[src/rtl/ram_sweeper_pkg.sv]
// ram_sweeper_pkg: state encoding and RAM geometry shared by the sweeper and the data RAM.
// Rev 1.0
`default_nettype none

package ram_sweeper_pkg;

  localparam int RAM_ADDR_WIDTH = 10;
  localparam int RAM_DATA_WIDTH = 32;

  typedef enum logic [2:0] {
    ST_IDLE  = 3'd0,
    ST_LOAD  = 3'd1,
    ST_SEND  = 3'd2,
    ST_CLEAR = 3'd3,
    ST_DONE  = 3'd4
  } state_e;

endpackage

`default_nettype wire

[src/rtl/ram_sweeper_if.sv]
// ram_sweeper_if: control, RAM port and output stream of the sweeper in one bundle.
// Rev 1.0
`default_nettype none

interface ram_sweeper_if
  import ram_sweeper_pkg::*;
#(
  parameter int ADDR_WIDTH = RAM_ADDR_WIDTH,
  parameter int DATA_WIDTH = RAM_DATA_WIDTH
);

  logic                  start;
  logic                  clear_mode;
  logic [ADDR_WIDTH-3:0] first_word;
  logic [ADDR_WIDTH-2:0] word_count;
  logic [DATA_WIDTH-1:0] fill_value;
  logic                  busy;
  logic                  done;

  logic                  ram_store;
  logic [ADDR_WIDTH-1:0] ram_address;
  logic [DATA_WIDTH-1:0] ram_data;
  logic [DATA_WIDTH-1:0] ram_result;

  logic                  out_valid;
  logic                  out_ready;
  logic [DATA_WIDTH-1:0] out_data;
  logic                  out_last;

  modport master (
    input  start, clear_mode, first_word, word_count, fill_value,
    input  ram_result, out_ready,
    output busy, done, ram_store, ram_address, ram_data,
    output out_valid, out_data, out_last
  );

  modport slave (
    output start, clear_mode, first_word, word_count, fill_value,
    output ram_result, out_ready,
    input  busy, done, ram_store, ram_address, ram_data,
    input  out_valid, out_data, out_last
  );

endinterface

`default_nettype wire

[src/rtl/ram_sweeper.sv]
// ram_sweeper: walks a block of RAM words, either streaming them out (dump) or overwriting them (clear).
// Rev 1.0
`default_nettype none

module ram_sweeper
  import ram_sweeper_pkg::*;
#(
  parameter int ADDR_WIDTH = RAM_ADDR_WIDTH,
  parameter int DATA_WIDTH = RAM_DATA_WIDTH
) (
  input  logic          clock,
  input  logic          reset,
  ram_sweeper_if.master bus
);

  localparam int IDX_W = ADDR_WIDTH - 2;
  localparam int CNT_W = ADDR_WIDTH - 1;

  state_e                state_q;
  logic [IDX_W-1:0]      idx_q;
  logic [CNT_W-1:0]      remaining_q;
  logic [DATA_WIDTH-1:0] fill_q;
  logic [DATA_WIDTH-1:0] out_data_q;
  logic                  out_valid_q;
  logic                  out_last_q;

  logic [IDX_W-1:0]      idx_d;
  logic [CNT_W-1:0]      remaining_d;
  logic                  out_last_d;

  // idx wraps naturally at 2^IDX_W words
  assign idx_d       = idx_q + 1'b1;
  assign remaining_d = remaining_q - 1'b1;
  assign out_last_d  = (remaining_q == CNT_W'(1));

  always_ff @(posedge clock or posedge reset) begin
    if (reset) begin
      state_q     <= ST_IDLE;
      idx_q       <= '0;
      remaining_q <= '0;
      fill_q      <= '0;
      out_data_q  <= '0;
      out_valid_q <= 1'b0;
      out_last_q  <= 1'b0;
    end else begin
      case (state_q)
        ST_IDLE: begin
          if (bus.start) begin
            idx_q       <= bus.first_word;
            remaining_q <= bus.word_count;
            fill_q      <= bus.fill_value;
            if (bus.word_count == '0)
              state_q <= ST_DONE;
            else if (bus.clear_mode)
              state_q <= ST_CLEAR;
            else
              state_q <= ST_LOAD;
          end
        end
        ST_LOAD: begin
          out_data_q  <= bus.ram_result;
          out_valid_q <= 1'b1;
          out_last_q  <= out_last_d;
          idx_q       <= idx_d;
          remaining_q <= remaining_d;
          state_q     <= ST_SEND;
        end
        ST_SEND: begin
          // the address already points at the next word, so it is captured on the handshake edge
          if (out_valid_q && bus.out_ready) begin
            if (remaining_q != '0) begin
              out_data_q  <= bus.ram_result;
              out_last_q  <= out_last_d;
              idx_q       <= idx_d;
              remaining_q <= remaining_d;
            end else begin
              out_valid_q <= 1'b0;
              out_last_q  <= 1'b0;
              state_q     <= ST_DONE;
            end
          end
        end
        ST_CLEAR: begin
          idx_q       <= idx_d;
          remaining_q <= remaining_d;
          if (remaining_q == CNT_W'(1))
            state_q <= ST_DONE;
        end
        ST_DONE: begin
          state_q <= ST_IDLE;
        end
        default: begin
          state_q <= ST_IDLE;
        end
      endcase
    end
  end

  assign bus.ram_store   = (state_q == ST_CLEAR);
  assign bus.ram_address = {idx_q, 2'b00};
  assign bus.ram_data    = fill_q;
  assign bus.out_valid   = out_valid_q;
  assign bus.out_data    = out_data_q;
  assign bus.out_last    = out_last_q;
  assign bus.busy        = (state_q != ST_IDLE);
  assign bus.done        = (state_q == ST_DONE);

endmodule

`default_nettype wire
[src/flat_wrapper.sv]
// flat-port wrapper written by rule: the top's interface ports become plain ports
module ram_sweeper_flat import ram_sweeper_pkg::*;
#(
  parameter int ADDR_WIDTH = RAM_ADDR_WIDTH,
  parameter int DATA_WIDTH = RAM_DATA_WIDTH
)
  (clock, reset, bus_start, bus_clear_mode, bus_first_word, bus_word_count, bus_fill_value, bus_ram_result, bus_out_ready, bus_busy, bus_done, bus_ram_store, bus_ram_address, bus_ram_data, bus_out_valid, bus_out_data, bus_out_last);
  ram_sweeper_if #(.ADDR_WIDTH(ADDR_WIDTH), .DATA_WIDTH(DATA_WIDTH)) bus_i ();
  input  logic clock;
  input  logic reset;
  input wire logic [$bits(bus_i.start)-1:0] bus_start;
  input wire logic [$bits(bus_i.clear_mode)-1:0] bus_clear_mode;
  input wire logic [$bits(bus_i.first_word)-1:0] bus_first_word;
  input wire logic [$bits(bus_i.word_count)-1:0] bus_word_count;
  input wire logic [$bits(bus_i.fill_value)-1:0] bus_fill_value;
  input wire logic [$bits(bus_i.ram_result)-1:0] bus_ram_result;
  input wire logic [$bits(bus_i.out_ready)-1:0] bus_out_ready;
  output wire logic [$bits(bus_i.busy)-1:0] bus_busy;
  output wire logic [$bits(bus_i.done)-1:0] bus_done;
  output wire logic [$bits(bus_i.ram_store)-1:0] bus_ram_store;
  output wire logic [$bits(bus_i.ram_address)-1:0] bus_ram_address;
  output wire logic [$bits(bus_i.ram_data)-1:0] bus_ram_data;
  output wire logic [$bits(bus_i.out_valid)-1:0] bus_out_valid;
  output wire logic [$bits(bus_i.out_data)-1:0] bus_out_data;
  output wire logic [$bits(bus_i.out_last)-1:0] bus_out_last;
  assign bus_i.start = bus_start;
  assign bus_i.clear_mode = bus_clear_mode;
  assign bus_i.first_word = bus_first_word;
  assign bus_i.word_count = bus_word_count;
  assign bus_i.fill_value = bus_fill_value;
  assign bus_i.ram_result = bus_ram_result;
  assign bus_i.out_ready = bus_out_ready;
  assign bus_busy = bus_i.busy;
  assign bus_done = bus_i.done;
  assign bus_ram_store = bus_i.ram_store;
  assign bus_ram_address = bus_i.ram_address;
  assign bus_ram_data = bus_i.ram_data;
  assign bus_out_valid = bus_i.out_valid;
  assign bus_out_data = bus_i.out_data;
  assign bus_out_last = bus_i.out_last;
  ram_sweeper #(.ADDR_WIDTH(ADDR_WIDTH), .DATA_WIDTH(DATA_WIDTH)) u_core (.clock(clock), .reset(reset), .bus(bus_i));
endmodule
[config.mk]
export PLATFORM = asap7
export DESIGN_NAME = ram_sweeper_flat
export DESIGN_NICKNAME = d
export VERILOG_FILES = /design/src/rtl/ram_sweeper_pkg.sv /design/src/rtl/ram_sweeper_if.sv /design/src/rtl/ram_sweeper.sv /design/src/flat_wrapper.sv
export SDC_FILE = /design/constraint.sdc
export NUM_CORES = 1
export LEC_CHECK = 0
export ABC_AREA = 1
export BUFFER_PORTS_ARGS = -buffer_cell BUFx2_ASAP7_75t_R
export CAP_MARGIN = 0
export CORE_ASPECT_RATIO = 1.5
export CORE_UTILIZATION = 43
export CORNER = BC
export CTS_BUF_LIST = BUFx4_ASAP7_75t_R
export DETAILED_ROUTE_END_ITERATION = 8
export PLACE_DENSITY_LB_ADDON = 0.05
export SYNTH_ARGS = -nofsm -noshare
export SYNTH_HDL_FRONTEND = slang
export SYNTH_SLANG_ARGS = --single-unit
[constraint.sdc]
# times in ps, capacitances in fF
create_clock -name clock -period 310 [get_ports clock]
set_clock_uncertainty 20 [all_clocks]
set_input_delay 31 -clock clock [delete_from_list [all_inputs] [get_ports clock]]
set_output_delay 31 -clock clock [all_outputs]
set_load 2 [all_outputs]
==> results.md <==
* Die height at 17.31 µm
* Reg clk slew, reported paths at 20 ps
* Vias in the first global route at 5825
* Port Buf Inserts at 162
* Total gr overflow at 0
* Largest cells by area after synthesis: DFFASRHQNx1 (49%), OAI21x1 (9.4%), NAND2x1 (8.6%)
* Fin Setup TNS at 0 ps
* Crit end category: primary output
* Cell Chain, Critical Path: INVx1, NOR2x1, INVx1, BUFx2
* Leak Pwr at 0.04971 µW
* Gate count of the mapped netlist at 485
* Max Fclk at 3465 MHz
* CTS H-Tree Depth at 3
* Hold Vio Cnt, Final at 0
* Synth cell types at 26
* Switching share of power at 0.4689
* Power Density at 31410 nW/µm²
* R2R setup slack at 31 ps
* TritonCTS clock tree: done
* Mean Syn Cell Area at 0.1385 µm²
* Routed WL at 1560 µm
* Reg2reg path depth at 9
* Ratio of cells with drive above 1 in the final layout at 0.4506
* Peak VDD IR at 12.21 mV
* Pint at 1688 µW
* Top fanout value on the critical path at 10
* CTS Sinks at 86
* Synth warnings at 1
* Worst-Margin Slew at 119.4 ps
* DR WL/cell at 1.494 µm
* Worst path slowest cell: DFFASRHQNx1
* Area of the die at 211.2 µm²
* Worst setup SP type: flip-flop
* Worst hold stages at 5
* Clk Latency, worst-skew pair at 49 ps
* Reg2Reg Capture Point: u_core.bus.out_data[12]
* Post-synth top area share at 0.4853
* Seq cells post-synth at 86
* Delay-heaviest family, CP: buffers and inverters
* Most frequent CP cell: INVx1
* Max_slew headroom at 0.6268
* TritonRoute pass-1 iters at 2
* Placer's final routability congestion estimate at 0.5358
* Rows at 56
* RSZ-0062 raised after global routing: false
* Final HPWL DP at 1101 µm
* Final critical-path required period at 288.6 ps
* Total CTS buffers at 9
* First-pass GRT wire length at 2587 µm
* Setup violators final at 0
* Area Overhead vs Synth at 50.71%
* Initial core utilization at 0.4376
* CP bufs+invs at 3
* ANT nets after route at 0
* Post_cts resized at 0
* Logic pwr share at 0.648
* CTS Root Cell: BUFx4
* Max stage delay on crit path at 59 ps
* Diodes inserted at 0
* Cell area after synthesis at 67.17 µm²
* Final Net Count at 1013
* DRC at 0
* Clock network power share at 0.076
* Maximum clock path buffer count at 2
* R2R Path Start: u_core.state_q[1]
* Min-delay src: bus_word_count[2]
* Slew Limit Fails at 0
* Die W at 12.20 µm
* Critical Path AT at 238 ps
* Critical path class: flip-flop to primary output
* Vias at 5755
* Period Utilization, post-route at 0.9311
* Register area share after synthesis at 0.4853
* DRT iter0 DRCs at 65
* Total core area at 153.5 µm²
* CP required at 259 ps
* GRT Overall Usage at 0.09190
* Max-Cap Viols at 0
* IO Count at 165
* Tot Pwr at 3179 µW
* Hold path endpoint: u_core.remaining_q[2]
* Hold Crit Class: input port to flip-flop
* Yosys top cell by area: DFFASRHQNx1
* Largest net degree at the start of global routing at 35
* Via/cell ratio at 5.512
* Sequential share of power at 0.276
* P_sw at 1491 µW
* Post-CTS Setup Bufs at 0
* Outcome: finished, final reports clean
-- logic make-up after synthesis --
kind of cell,synth area share
AOI/OAI and AO/OA,0.1925
xor gates and xnor gates,0.01671
buffers and inverters,0.08900
DFF,0.4853
other,0.001302
and+or+nand+nor,0.2151
-- worst max-delay path by stage --
stage / from / endpoint / slack (ps) / depth (start not counted)
after floorplan: u_core.remaining_q[0] / u_core.idx_q[0] / 67 / 8
after global placement: u_core.remaining_q[0] / u_core.idx_q[3] / 44 / 8
after detailed placement: u_core.remaining_q[0] / u_core.idx_q[1] / 39 / 8
after CTS: u_core.state_q[0] / bus_busy / 20 / 4
after global routing: u_core.state_q[0] / bus_busy / 9 / 4
final: u_core.state_q[0] / bus_busy / 21 / 4
-- cell type report --
class | instances | area, µm²
clock buffer | 9 | 0.9185
tie | 88 | 3.849
tap | 112 | 3.266
inverter | 95 | 4.184
clock inverter | 7 | 0.8311
sequential | 86 | 32.60
fill | 850 | 52.27
multi-input combinational | 279 | 28.50
timing repair buffer | 368 | 27.08
-- power groups by stage --
stage / combinational (µW) / clock [µW] / sequential (µW)
2_1_floorplan: 1570 / 0 / 877
3_5_place_dp: 1890 / 0 / 890
4_1_cts: 2060 / 245 / 877
5_1_grt: 2170 / 256 / 890
3_3_place_gp: 1870 / 0 / 886
6_report: 2060 / 242 / 876
-- worst reg2reg max path: stages, from the launching register on --
cell and delay, ps:
DFFASRHQNx1 55, INVx2 17, NAND3x2 20, NOR2x1 25
AO21x1 33, NOR2x2 13, BUFx3 41, NAND2x1 21
BUFx2 17, OAI21x1 5
-- cells in the mapped netlist --
cell          n
NAND2x2       4
NAND3x2       1
NOR2x1       21
NAND2x1      66
BUFx2        18
XOR2x2        6
OAI21x1      54
AOI21x1      11
TIEHIx1       1
NOR3x2        1
AND3x1       37
XNOR2x2       1
AND2x2        6
NAND3x1       5
OAI22x1       2
INVx2         1
BUFx3         4
TIELOx1       1
NOR3x1        2
NOR2x2        4
AO21x1       45
BUFx6f        1
OA21x2       11
OR4x1         2
INVx1        94
DFFASRHQNx1  86
-- registers in the layout, summed over array words and instances (netlist names) --
name,count
u_core.remaining_q,9
u_core.bus.ram_data,32
u_core.bus.out_data,32
u_core.idx_q,8
u_core.bus.out_valid,1
u_core.state_q,3
u_core.bus.out_last,1
-- routing by layer --
layer / vias up / GRT usage / wire length [µm]
M1: 2307 / - / -
M2: 3046 / 0.1812 / 514
M3: 305 / 0.2004 / 831
M4: 97 / 0.03502 / 138
M5: 0 / 0.03112 / 77
M6: 0 / 0 / 0
M7: - / 0 / 0
-- placed cells by master, fill, tap and decap left out --
cell type	count
NOR3x2	1
AOI21x1	11
TIELOx1	2
BUFx2	359
XNOR2x2	1
NOR2x1	21
NAND3x2	1
CKINVDCx6p67	1
INVx2	4
TIEHIx1	86
OR4x1	2
DFFASRHQNx1	86
INVx3	1
BUFx6f	2
XOR2x2	6
NAND2x2	4
OAI22x1	2
NAND3x1	5
OAI21x1	54
NOR3x1	2
INVx5	2
AND2x2	6
INVx1	93
INVx4	1
OA21x2	11
NAND2x1	66
AND3x1	37
BUFx3	7
NOR2x2	4
AO21x1	45
BUFx4	9
-- through the flow --
step           worst slack, ps  cells  hold slack [ps]  utilization  area (µm²)
2_1_floorplan            67.04    571            13.49            -       70.93
3_3_place_gp             44.44    831            17.81       0.5545       85.12
3_5_place_dp             39.22    831            18.14       0.5545       85.12
4_1_cts                  20.29   1018           -17.79       0.6471       99.33
5_1_grt                  9.457   1044           0.6801       0.6595       101.2
6_report                 21.36   1044            2.097       0.6595       101.2
-- repair_timing --
action | CTS | global route
endpoints found under the hold margin | 104 | 14
hold buffers | 171 | 26
setup endpoints to repair | 0 | 0
No activity file was read; power rests on OpenSTA's default activity.
